==> src/rtl/c_skip_pkg.sv <==
// Shared definitions for the sequential 26-bit carry-skip subtractor:
// FSM state encoding and the fixed 16/8/2 segment boundaries.
package c_skip_pkg;

  typedef enum logic [2:0] {
    IDLE,
    S0,
    S1,
    S2,
    DONE
  } state_e;

  localparam int SEG0_LO   = 1;
  localparam int SEG0_HI   = 16;
  localparam int SEG1_LO   = 17;
  localparam int SEG1_HI   = 24;
  localparam int SEG2_LO   = 25;
  localparam int SEG2_HI   = 26;
  localparam int SEG_MAX_W = 16;

  localparam int SEG0_W = SEG0_HI - SEG0_LO + 1;
  localparam int SEG1_W = SEG1_HI - SEG1_LO + 1;
  localparam int SEG2_W = SEG2_HI - SEG2_LO + 1;

endpackage

==> src/rtl/c_skip_sub_seg.sv <==
// Combinational carry-skip segment subtractor: diff = a + ~b + ~borrow_in.
// The carry chain ripples inside each SKIP-bit block; a block whose bits all
// propagate forwards its incoming carry directly to the next block.
// A narrower segment fed with zero-extended operands finds its own borrow-out
// in diff[segment width], since every bit above the segment propagates.
module c_skip_sub_seg
  import c_skip_pkg::*;
#(
  parameter int WIDTH = SEG_MAX_W,
  parameter int SKIP  = 4
) (
  input  logic [WIDTH-1:0] a,
  input  logic [WIDTH-1:0] b,
  input  logic             borrow_in,
  output logic [WIDTH-1:0] diff,
  output logic             borrow_out
);

  localparam int NBLK = WIDTH / SKIP;

  logic [WIDTH-1:0] nb;
  logic [WIDTH-1:0] p;
  logic [WIDTH-1:0] g;
  logic [WIDTH:0]   carry;

  // Propagate/generate, blockwise ripple with skip bypass, then the sum bits.
  always_comb begin
    nb       = ~b;
    p        = a ^ nb;
    g        = a & nb;
    carry    = '0;
    carry[0] = ~borrow_in;
    for (int blk = 0; blk < NBLK; blk++) begin
      for (int i = 0; i < SKIP; i++) begin
        carry[blk*SKIP+i+1] = g[blk*SKIP+i] | (p[blk*SKIP+i] & carry[blk*SKIP+i]);
      end
      if (&p[blk*SKIP +: SKIP]) begin
        carry[(blk+1)*SKIP] = carry[blk*SKIP];
      end
    end
    // Any bits left over when SKIP does not divide WIDTH simply ripple.
    for (int i = NBLK * SKIP; i < WIDTH; i++) begin
      carry[i+1] = g[i] | (p[i] & carry[i]);
    end
    diff       = p ^ carry[WIDTH-1:0];
    borrow_out = ~carry[WIDTH];
  end

endmodule

==> src/rtl/c_skip_sub_26bit_seq.sv <==
// Sequential 26-bit carry-skip subtractor: D = A - B - bin with borrow-out.
// One shared segment datapath evaluates bits 16:1, 24:17 and 26:25 on three
// consecutive cycles, chaining the borrow through a register, behind a
// valid/ready handshake on both sides.
// Optional feature macro: C_SKIP_SUB_OVF_EN adds the registered signed
// overflow output ovf.
module c_skip_sub_26bit_seq
  import c_skip_pkg::*;
#(
  parameter int WIDTH = 26,
  parameter int SKIP  = 4
) (
  input  logic           clk,
  input  logic           rst,
  input  logic           in_valid,
  output logic           in_ready,
  input  logic [WIDTH:1] A,
  input  logic [WIDTH:1] B,
  input  logic           bin,
  output logic           out_valid,
  input  logic           out_ready,
  output logic [WIDTH:1] D,
  output logic           bout
`ifdef C_SKIP_SUB_OVF_EN
  ,
  output logic           ovf
`endif
);

  state_e               state_q, state_d;
  logic [WIDTH:1]       a_q, a_d;
  logic [WIDTH:1]       b_q, b_d;
  logic                 borrow_q, borrow_d;
  logic [WIDTH:1]       res_q, res_d;
  logic                 bout_q, bout_d;
  logic                 out_valid_q, out_valid_d;
`ifdef C_SKIP_SUB_OVF_EN
  logic                 ovf_q, ovf_d;
`endif

  logic [SEG_MAX_W-1:0] seg_a;
  logic [SEG_MAX_W-1:0] seg_b;
  logic [SEG_MAX_W-1:0] seg_diff;
  logic                 seg_bout_full;
  logic                 seg_borrow;
  logic                 accept;

  assign in_ready = ~rst & ((state_q == IDLE) | ((state_q == DONE) & out_ready));
  assign accept   = in_valid & in_ready;

  // Select the active segment's operands (zero-extended) and its borrow-out.
  always_comb begin
    // NOTE: every combinational output gets a default first so no path leaves it unassigned (no latch).
    seg_a      = '0;
    seg_b      = '0;
    seg_borrow = seg_bout_full;
    unique case (state_q)
      S1: begin
        seg_a[SEG1_W-1:0] = a_q[SEG1_HI:SEG1_LO];
        seg_b[SEG1_W-1:0] = b_q[SEG1_HI:SEG1_LO];
        seg_borrow        = seg_diff[SEG1_W];
      end
      S2: begin
        seg_a[SEG2_W-1:0] = a_q[SEG2_HI:SEG2_LO];
        seg_b[SEG2_W-1:0] = b_q[SEG2_HI:SEG2_LO];
        seg_borrow        = seg_diff[SEG2_W];
      end
      default: begin
        seg_a = a_q[SEG0_HI:SEG0_LO];
        seg_b = b_q[SEG0_HI:SEG0_LO];
      end
    endcase
  end

  c_skip_sub_seg #(
    .WIDTH (SEG_MAX_W),
    .SKIP  (SKIP)
  ) u_seg (
    .a          (seg_a),
    .b          (seg_b),
    .borrow_in  (borrow_q),
    .diff       (seg_diff),
    .borrow_out (seg_bout_full)
  );

  // Next-state, operand latch and segment-by-segment result update.
  always_comb begin
    state_d     = state_q;
    a_d         = a_q;
    b_d         = b_q;
    borrow_d    = borrow_q;
    res_d       = res_q;
    bout_d      = bout_q;
    out_valid_d = out_valid_q;
`ifdef C_SKIP_SUB_OVF_EN
    ovf_d       = ovf_q;
`endif
    unique case (state_q)
      IDLE: begin
        if (accept) begin
          a_d      = A;
          b_d      = B;
          borrow_d = bin;
          state_d  = S0;
        end
      end
      S0: begin
        res_d[SEG0_HI:SEG0_LO] = seg_diff[SEG0_W-1:0];
        borrow_d               = seg_borrow;
        state_d                = S1;
      end
      S1: begin
        res_d[SEG1_HI:SEG1_LO] = seg_diff[SEG1_W-1:0];
        borrow_d               = seg_borrow;
        state_d                = S2;
      end
      S2: begin
        res_d[SEG2_HI:SEG2_LO] = seg_diff[SEG2_W-1:0];
        bout_d                 = seg_borrow;
        out_valid_d            = 1'b1;
`ifdef C_SKIP_SUB_OVF_EN
        ovf_d = (a_q[WIDTH] ^ b_q[WIDTH]) & (seg_diff[SEG2_W-1] ^ a_q[WIDTH]);
`endif
        state_d                = DONE;
      end
      DONE: begin
        if (out_ready) begin
          out_valid_d = 1'b0;
          if (accept) begin
            a_d      = A;
            b_d      = B;
            borrow_d = bin;
            state_d  = S0;
          end else begin
            state_d = IDLE;
          end
        end
      end
      default: state_d = IDLE;
    endcase
  end

  // State and datapath registers with synchronous reset.
  always_ff @(posedge clk) begin
    // NOTE: sequential state uses non-blocking assignments so all flops update together at the edge.
    if (rst) begin
      state_q     <= IDLE;
      // NOTE: operand registers are reset too, so an aborted operation leaves nothing behind.
      a_q         <= '0;
      b_q         <= '0;
      borrow_q    <= 1'b0;
      res_q       <= '0;
      bout_q      <= 1'b0;
      out_valid_q <= 1'b0;
`ifdef C_SKIP_SUB_OVF_EN
      ovf_q       <= 1'b0;
`endif
    end else begin
      state_q     <= state_d;
      a_q         <= a_d;
      b_q         <= b_d;
      borrow_q    <= borrow_d;
      res_q       <= res_d;
      bout_q      <= bout_d;
      out_valid_q <= out_valid_d;
`ifdef C_SKIP_SUB_OVF_EN
      ovf_q       <= ovf_d;
`endif
    end
  end

  assign D         = res_q;
  assign bout      = bout_q;
  assign out_valid = out_valid_q;
`ifdef C_SKIP_SUB_OVF_EN
  assign ovf       = ovf_q;
`endif

endmodule
==> config.mk <==
export PLATFORM = ihp-sg13g2
export DESIGN_NAME = c_skip_sub_26bit_seq
export DESIGN_NICKNAME = d
export VERILOG_FILES = /design/src/rtl/c_skip_pkg.sv /design/src/rtl/c_skip_sub_seg.sv /design/src/rtl/c_skip_sub_26bit_seq.sv
export SDC_FILE = /design/constraint.sdc
export NUM_CORES = 1
export LEC_CHECK = 0
export BUFFER_PORTS_ARGS = -buffer_cell sg13g2_buf_2
export CAP_MARGIN = 20
export CORE_AREA = 22 22 147 150
export CTS_BUF_LIST = sg13g2_buf_8
export DETAILED_ROUTE_END_ITERATION = 10
export DIE_AREA = 0 0 169 172
export PLACE_DENSITY = 0.83
export SYNTH_ARGS = -nofsm -noshare
export SYNTH_HDL_FRONTEND = slang
export SYNTH_SLANG_ARGS = --single-unit
==> constraint.sdc <==
create_clock -name clk -period 2.1 [get_ports clk]
set_input_delay 0.42 -clock clk [delete_from_list [all_inputs] [get_ports clk]]
set_output_delay 0.42 -clock clk [all_outputs]
set_load 0.01 [all_outputs]
==> flow_summary.json, run 1 <==
{
  "status": "complete, but fails checks",
  "violations": "max-fanout violations",
  "cts_root_buf": "buf_8",
  "cts_inserted_buffers": 17,
  "relSlewSlack": 0.9090,
  "dr_total_vias": 4737,
  "worst-setup-path-type": "reg2reg",
  "drt_iter0_markers": 298,
  "crit_fanout": 5,
  "routed_wl_um": 18780,
  "die_w_um": 169,
  "slowest_delay_ns": 0.22,
  "clkSinkCount": 84,
  "ys_warn_count": 1,
  "io-pin-count": 86,
  "syn-cell-area_um2": 9001,
  "cts.clk_slew.worst_paths_ns": 0.04,
  "slowest_stage": "nor4_2",
  "grt_start_max_net_pins": 17,
  "hpwl_um": 14730,
  "die_h_um": 172,
  "overflow": 0,
  "diodes": 0,
  "syn_inst": 604,
  "place_area_um2": 10360,
  "cts_buffer_depth": 2,
  "hp-class": "reg2reg",
  "place.gp.congestion": 0.5251,
  "required_ns": 2.21,
  "p_leak_nw": 342.4,
  "nFillCells": 761,
  "fmax_ghz": 0.4824,
  "hold_slack_ns": 0.2982,
  "start_util": 0.5782,
  "nets": 877,
  "rsz0062_at_grt": "true",
  "grt_usage": 0.08642,
  "clk_latency_ns": 0.23,
  "grt_pass1_wl_um": 28870,
  "min_path_cells": 2,
  "final_common_cell": "nand2_1",
  "pwr_density_cell_nw_per_um2": 389.5,
  "antenna_found_initial": 0,
  "grt_pass1_vias": 4732,
  "ant_nets": 0,
  "drive_gt1_frac": 0.1542,
  "end_kind": "flop",
  "worstPathCellList": "nor2b_2, buf_2, mux2_1, a221oi_1, buf_2, a221oi_1, inv_1, a22oi_1, nand3_1, buf_1, o21ai_1, nor4_2, mux2_1, o21ai_1",
  "synth-seq-area-share": 0.4572,
  "coreArea_um2": 15570,
  "die_area_um2": 29070,
  "regArea_um2": 4121,
  "cp.arrival_ns": 2.18,
  "synth_cell_types": 36,
  "multiInputGateArea_um2": 4347,
  "ff2ff_path_depth": 14,
  "wl_per_cell_um": 22.63,
  "timing_hold_violations_final": 0,
  "finalMaxSlewViolations": 0,
  "cts_tree": "built",
  "layout_common_cells": "nand2_1 (101), buf_2 (92), tiehi (84)",
  "syn_avg_cell_area_um2": 14.90,
  "via_per_inst": 5.707,
  "post-place-cells": 783,
  "worst_slew_pin_slew_ns": 0.2282,
  "skew_ns": 0.008248,
  "area_delta_synth_final_pct": 22.17,
  "min_period_over_period": 0.9871,
  "ctsHtreeMaxLevel": 4,
  "start_kind": "flop",
  "finish.instance_area_um2": 11000,
  "ys_ff_latch": 84,
  "drv_cap": 0,
  "rows": 33,
  "setup_viol": 0,
  "drc": 0,
  "drv_fanout": 1,
  "tns_ns": 0,
  "drt-pass1-iter-count": 5,
  "port_buffers": 85,
  "hold_buffers": 0,
  "tapCellCount": 0,
  "ir_worst_vdd_v": 0.01121,
  "fin_cells": 830,
  "layout_min_cycle_time_ns": 2.073
}
[routing by layer]
metal	vias to the layer above	wire, um	global-route usage
Metal2	2144	9470	0.2126
Metal1	2446	-	-
Metal5	-	75	0
Metal3	141	8571	0.1420
Metal4	6	662	0
[cells by family after synthesis]
group,share of synthesized area
AND/OR/NAND/NOR,0.2836
XOR/XNOR,0.03548
flip-flops,0.4572
AO/OA/AOI/OAI,0.1467
multiplexers,0.01613
other,0.0008063
buffers and inverters,0.06007
[path summary, 6_finish.rpt]
| path | end | slack, ns | from |
|---|---|---|---|
| setup / recovery | D[16]$_SDFFE_PP0P_ | 0.03 | state_q[1]$_SDFFE_PP0P_ |
| hold / removal | D[23]$_SDFFE_PP0P_ | 0.30 | D[23]$_SDFFE_PP0P_ |
| setup reg to reg | D[16]$_SDFFE_PP0P_ | 0.03 | state_q[1]$_SDFFE_PP0P_ |
| hold reg to reg | D[23]$_SDFFE_PP0P_ | 0.30 | D[23]$_SDFFE_PP0P_ |
[repair_timing]
action,4_1_cts,5_1_grt
endpoints found under the hold margin,0,0
pin swaps,0,10
gates cloned,0,0
setup buffers,0,18
gates resized for setup,1,9
setup endpoints to repair,1,12
[report_power, final]
part	switching [mW]	internal [mW]	total [mW]
Clock	0.450	0.607	1.06
Combinational	0.450	0.358	0.808
Sequential	0.0715	2.35	2.42
Total	0.971	3.31	4.28
[sequential cells by signal, indices dropped and copies added (netlist names)]
name       flops
D             26
a_q           26
b_q           26
borrow_q       1
bout           1
out_valid      1
state_q        3
[critical path: cells and delay by family (launching register included)]
kind | cells | cell delay, ns
AOI/OAI and AO/OA | 5 | 0.47
and+or+nand+nor | 3 | 0.47
DFF | 1 | 0.20
muxes | 2 | 0.41
buffers and inverters | 4 | 0.41
[final cells by class]
cell class | count | share of cell area
flip-flops and latches | 84 | 0.3747
tie cells | 84 | 0.05544
clock inverters | 12 | 0.005940
clock buffers | 17 | 0.03646
inverters | 13 | 0.006435
multi-input cells | 459 | 0.3953
repair buffers | 161 | 0.1257
[cell usage after synthesis (all sizes together)]
| cell | count | share of area |
|---|---|---|
| tiehi | 1 | 0.00081 |
| buf | 47 | 0.052 |
| and2 | 5 | 0.0050 |
| mux2 | 8 | 0.016 |
| nand4 | 1 | 0.0012 |
| nor3 | 30 | 0.032 |
| nand3b | 8 | 0.011 |
| and3 | 5 | 0.0071 |
| nand2b | 70 | 0.071 |
| xnor2 | 12 | 0.019 |
| nor2b | 16 | 0.017 |
| inv | 13 | 0.0079 |
| dfrbpq | 84 | 0.46 |
| xor2 | 10 | 0.016 |
| nand2 | 102 | 0.083 |
| nor2 | 33 | 0.027 |
| or3 | 3 | 0.0042 |
| nand3 | 10 | 0.010 |
| or4 | 2 | 0.0032 |
| a21o | 12 | 0.017 |
| or2 | 3 | 0.0030 |
| nor4 | 7 | 0.0097 |
| a221oi | 6 | 0.0097 |
| a21oi | 44 | 0.047 |
| o21ai | 68 | 0.069 |
| a22oi | 4 | 0.0048 |
[through the flow]
stage                 util  setup WS [ns]  power, mW
finish              0.7064        0.02705      4.283
global route        0.7064       -0.05442      4.450
CTS                 0.6958        0.01726      4.242
detailed placement  0.6657       0.007926      3.191
global placement    0.6657         0.1328      3.160
floorplan                -         0.2603      2.972
Power figures use the tool's default switching activity.
==> run 2: changes to the inputs <==
==> constraint.sdc (replaced) <==
create_clock -name clk -period 2.1 [get_ports clk]
set_input_delay 0.105 -clock clk [delete_from_list [all_inputs] [get_ports clk]]
set_output_delay 0.105 -clock clk [all_outputs]
set_load 0.01 [all_outputs]
==> run 2 against run 1 <==
  * The run still ends with max-fanout violations unresolved
  * Hold slack worse by 0.26 ns
  * Routed wire length is 1.5% lower
  * Non-clock buffer count unchanged
  * Cell area is 0.48% lower
  * Highest routed layer unchanged
  * Critical path depth decreased by 2
  * Setup slack better by 0.034 ns
  * Largest cell class unchanged
  * Largest power group unchanged
  * First-iteration DRC count down 12%
==> flow_summary.json, run 2 (same netlist as run 1, synthesis figures left out) <==
{
  "status": "complete, but fails checks",
  "violations": "max-fanout violations",
  "hold_slack_ns": 0.03374,
  "overflow": 0,
  "ctsHtreeMaxLevel": 4,
  "drive_gt1_frac": 0.1482,
  "hp-class": "in2reg",
  "pwr_density_cell_nw_per_um2": 389.0,
  "fin_cells": 830,
  "ant_nets": 0,
  "metal3_length_um": 8392,
  "worst_slack_ns": 0.06076,
  "p_leak_nw": 344.9,
  "crit_fanout": 5,
  "routed_wl_um": 18500,
  "grt_pass1_vias": 4767,
  "finish.instance_area_um2": 10940,
  "die_h_um": 172,
  "required_ns": 2.20,
  "drv_cap": 0,
  "layout_min_cycle_time_ns": 2.039,
  "grt_usage": 0.08796,
  "top_layer": "Metal5",
  "grt_pass1_wl_um": 29290,
  "start_util": 0.5782,
  "grt_start_max_net_pins": 17,
  "place_area_um2": 10360,
  "diodes": 0,
  "nets": 877,
  "skew_ns": 0.005578,
  "rsz0062_at_grt": "true",
  "drv_fanout": 1,
  "min_period_over_period": 0.9711,
  "utilization": 0.7030,
  "worst_slew_pin_slew_ns": 0.2556,
  "cts_inserted_buffers": 17,
  "ir_worst_vdd_v": 0.01069,
  "tapCellCount": 0,
  "port_buffers": 85,
  "end_kind": "flop",
  "cts_root_buf": "buf_8",
  "cts.clk_slew.worst_paths_ns": 0.03,
  "clk_latency_ns": 0.23,
  "cp.arrival_ns": 2.14,
  "die_w_um": 169,
  "p_total_mw": 4.258,
  "clkSinkCount": 84,
  "worst-setup-path-type": "reg2reg",
  "layout_common_cells": "nand2_1 (101), buf_2 (91), tiehi (84)",
  "drt_iter0_markers": 261,
  "coreArea_um2": 15570,
  "wl_per_cell_um": 22.28,
  "final_common_cell": "nand2_1",
  "drt-pass1-iter-count": 4,
  "post-place-cells": 787,
  "io-pin-count": 86,
  "start_kind": "flop",
  "relSlewSlack": 0.8981,
  "finalMaxSlewViolations": 0,
  "cts_tree": "built",
  "drc": 0,
  "wl_metal4_um": 518,
  "via_per_inst": 5.630,
  "timing_hold_violations_final": 0,
  "fmax_ghz": 0.4904,
  "area_delta_synth_final_pct": 21.59,
  "dp_slack_ns": 0.04260,
  "setup_viol": 0,
  "antenna_found_initial": 0,
  "hpwl_um": 14980,
  "rows": 33,
  "metal2Wirelength_um": 9562,
  "place.gp.congestion": 0.5367,
  "tns_ns": 0,
  "die_area_um2": 29070,
  "dr_total_vias": 4673,
  "cts_buffer_depth": 2
}
## run 2: cell count changes in the layout (fill, tap and decap cells not counted)
cell,previous run,this run
a21oi_2,5,4
buf_1,65,70
a21oi_1,39,40
buf_4,2,0
buf_8,19,17
buf_2,92,91
mux2_2,0,1
mux2_1,8,7
## run 2: path summary, 6_finish.rpt
kind / from / to / cells past startpoint / slack [ns]
max: state_q[1]$_SDFFE_PP0P_ / D[16]$_SDFFE_PP0P_ / 12 / 0.06
min reg2reg: D[24]$_SDFFE_PP0P_ / D[24]$_SDFFE_PP0P_ / 2 / 0.30
min: A[3] / a_q[3]$_SDFFE_PP0P_ / 3 / 0.03
max reg2reg: state_q[1]$_SDFFE_PP0P_ / D[16]$_SDFFE_PP0P_ / 12 / 0.06
## run 2: final cells by class
cell class,instances,area [um2]
Inverter,13,70.76
Timing Repair Buffer,161,1334
Clock inverter,12,65.32
Sequential cell,84,4121
Tie cell,84,609.6
Clock buffer,17,401.0
Multi-Input combinational cell,459,4344
Fill cell,760,4623
## run 2: report_power, final
| part | switching (mW) | total, mW | internal [mW] |
|---|---|---|---|
| logic | 0.441 | 0.792 | 0.350 |
| registers | 0.0722 | 2.42 | 2.35 |
| clock network | 0.439 | 1.05 | 0.607 |
## run 2: layer usage
layer   vias up  global-route usage
Metal2     2117              0.2218
Metal1     2445                   -
Metal4        4           0.0009560
Metal5        -                   0
Metal3      107              0.1397
## run 2: critical path: stages (launching register included)
cell,delay [ns]
dfrbpq_2,0.19
nor2b_2,0.14
buf_2,0.10
mux2_1,0.19
a221oi_1,0.26
buf_1,0.13
and3_1,0.12
nand3_1,0.10
nand3_1,0.10
o21ai_1,0.10
nor4_2,0.22
mux2_1,0.21
o21ai_1,0.04
## run 2: what timing repair did
action | 4_1_cts | 5_1_grt
resized for setup | 0 | 8
endpoints found under the setup margin | 0 | 12
hold endpoints to repair | 0 | 0
hold buffers | 0 | 0
setup buffers | 0 | 14
==> run 3: changes to the inputs <==
--- a/config.mk
+++ b/config.mk
@@ -5,13 +5,14 @@
 export SDC_FILE = /design/constraint.sdc
 export NUM_CORES = 1
 export LEC_CHECK = 0
+export ABC_AREA = 1
 export BUFFER_PORTS_ARGS = -buffer_cell sg13g2_buf_2
 export CAP_MARGIN = 20
-export CORE_AREA = 22 22 147 150
+export CORE_AREA = 22 22 139 142
 export CTS_BUF_LIST = sg13g2_buf_8
 export DETAILED_ROUTE_END_ITERATION = 10
-export DIE_AREA = 0 0 169 172
-export PLACE_DENSITY = 0.83
+export DIE_AREA = 0 0 161 164
+export PLACE_DENSITY = 0.82
 export SYNTH_ARGS = -nofsm -noshare
 export SYNTH_HDL_FRONTEND = slang
 export SYNTH_SLANG_ARGS = --single-unit
==> run 3 against run 2 <==
  * Total power grew 31%
  * First-iteration DRC count down 33%
  * Highest routed layer is now Metal4
  * Clock-buffer cell count stayed put
  * Flip-flop and latch count stayed put
  * The flow finishes with violations (max-fanout violations, negative setup slack)
==> flow_summary.json, run 3 <==
{
  "fmax_ghz": 0.4265,
  "start_util": 0.5583,
  "grt_pass1_vias": 3826,
  "reg2reg_from": "state_q[1]$_SDFFE_PP0P_",
  "min_from": "rst",
  "drv_fanout": 1,
  "metal3_length_um": 6329,
  "die_area_um2": 26400,
  "p_total_mw": 5.571,
  "slowest_delay_ns": 0.20,
  "cts_root_buf": "buf_8",
  "crit_fanout": 7,
  "clk_latency_ns": 0.22,
  "overflow": 0,
  "crit_start": "state_q[1]$_SDFFE_PP0P_",
  "synthTopCellsByCount": "o21ai_1 (90), dfrbpq_1 (84), inv_1 (59)",
  "start_kind": "flop",
  "synth.top_cell.area_share": 0.5393,
  "ys_warn_count": 1,
  "diodes": 0,
  "antenna_found_initial": 0,
  "area_delta_synth_final_pct": 30.27,
  "synth-seq-area-share": 0.5393,
  "worst-setup-path-type": "reg2reg",
  "drc": 0,
  "drt-pass1-iter-count": 4,
  "final_common_cell": "o21ai_1",
  "nFillCells": 657,
  "layout_min_cycle_time_ns": 2.345,
  "via_per_inst": 5.101,
  "grt_usage": 0.07940,
  "worst_slack_ns": -0.2447,
  "timing_hold_violations_final": 0,
  "wl_per_cell_um": 20.26,
  "die_h_um": 164,
  "status": "complete, but fails checks",
  "syn_inst": 482,
  "tapCellCount": 0,
  "syn-cell-area_um2": 7631,
  "dr_total_vias": 3780,
  "cp_common_cell": "nand2_2",
  "required_ns": 2.20,
  "ys_ff_latch": 84,
  "ant_nets": 0,
  "skew_ns": 0.003160,
  "setup_viol": 6,
  "cp.arrival_ns": 2.44,
  "worst_slew_pin_slew_ns": 0.5715,
  "synth_most_common_cell": "o21ai_1",
  "violations": "max-fanout violations, negative setup slack",
  "synth_cell_types": 21,
  "end_kind": "flop",
  "nets": 788,
  "syn_avg_cell_area_um2": 15.83,
  "rows": 31,
  "place.gp.congestion": 0.5331,
  "port_buffers": 85,
  "clkSinkCount": 84,
  "io-pin-count": 86,
  "drv_cap": 0,
  "grt_start_max_net_pins": 17,
  "drt_iter0_markers": 175,
  "die_w_um": 161,
  "cts_tree": "built",
  "slowest_stage": "dfrbpq_2",
  "layout_common_cells": "o21ai_1 (90), buf_2 (88), buf_1 (88)",
  "ir_worst_vdd_v": 0.01156,
  "relSlewSlack": 0.7721,
  "synth_flop_cell": "dfrbpq_1",
  "routed_wl_um": 15010,
  "cts_inserted_buffers": 17,
  "rsz0062_at_grt": "true",
  "pwr_density_cell_nw_per_um2": 560.4,
  "cts.clk_slew.worst_paths_ns": 0.03,
  "metal2Wirelength_um": 8152,
  "hold_slack_ns": 0.04620,
  "synth_area_leaders": "dfrbpq_1 (54%), o21ai_1 (11%), nand3_1 (6.7%), xnor2_1 (4.4%), inv_1 (4.2%)",
  "hold_buffers": 0,
  "grt_pass1_wl_um": 23810,
  "hp-class": "in2reg",
  "drive_gt1_frac": 0.1970,
  "cts_buffer_depth": 2,
  "wl_metal4_um": 528,
  "coreArea_um2": 13670,
  "hpwl_um": 12240,
  "finalMaxSlewViolations": 0,
  "p_leak_nw": 289.5,
  "min_period_over_period": 1.117,
  "ctsHtreeMaxLevel": 4,
  "yosys.area.top_type": "dfrbpq_1"
}
-- run 3: cells by family (layout without fill, tap and decap cells) --
logic type | after synthesis | in the layout | synth area share
AOI/OAI and AO/OA | 137 | 137 | 0.1657
xor gates and xnor gates | 23 | 23 | 0.04375
buffers and inverters | 92 | 268 | 0.07728
DFF | 84 | 84 | 0.5393
other | 1 | 84 | 0.0009511
and+or+nand+nor | 145 | 145 | 0.1731
-- run 3: area by class of cell --
type	instances	area [um2]	share of cell area
flip-flops and latches	84	4117	0.4141
multi-input cells	305	2934	0.2951
repair buffers	177	1461	0.1469
tie cells	84	609.6	0.06133
clock buffers	17	401.0	0.04034
inverters	62	353.8	0.03559
clock inverters	12	65.32	0.006571
-- run 3: what timing repair did --
item / CTS / global route
endpoints found under the hold margin: 0 / 0
pin swaps: 9 / 7
setup buffers: 4 / 3
resized for setup: 2 / 0
endpoints found under the setup margin: 6 / 9
-- run 3: critical path: cells and delay by family, from the launching register on --
family          cells  cell delay, ns
flops               1            0.20
simple gates       30            1.48
compound gates      2            0.18
buf+inv             3            0.22
xor+xnor            1            0.14
-- run 3: path summary, 6_finish.rpt --
check | endpoint | slack [ns] | depth (start not counted)
min reg2reg | a_q[26]$_SDFFE_PP0P_ | 0.30 | 2
max | borrow_q$_SDFFE_PP0P_ | -0.24 | 36
min | out_valid$_SDFFE_PP0P_ | 0.05 | 2
max reg2reg | borrow_q$_SDFFE_PP0P_ | -0.24 | 36
-- run 3: layer usage --
metal | up-vias | GRT usage | share of wire
Metal2 | 1600 | 0.2072 | 0.54
Metal3 | 100 | 0.1202 | 0.42
Metal4 | 0 | 0.001768 | 0.035
Metal5 | - | 0 | 0
Metal1 | 2080 | - | -
-- run 3: per-stage QoR --
| stage | util | cells | worst slack (ns) | instance area [um2] | TNS, ns |
|---|---|---|---|---|---|
| global placement | 0.6890 | 705 | -0.1235 | 9417 | -0.4734 |
| floorplan | - | 565 | -0.1469 | 8243 | -0.4554 |
| CTS | 0.7257 | 738 | -0.2198 | 9919 | -1.015 |
| detailed placement | 0.6890 | 705 | -0.2244 | 9417 | -1.002 |
| global route | 0.7273 | 741 | -0.4875 | 9941 | -2.866 |
| finish | 0.7273 | 741 | -0.2447 | 9941 | -1.144 |
-- run 3: report_power, final --
part,switching (mW),internal (mW)
Combinational,0.988,0.758
Clock,0.410,0.606
Sequential,0.140,2.67
Total,1.54,4.03
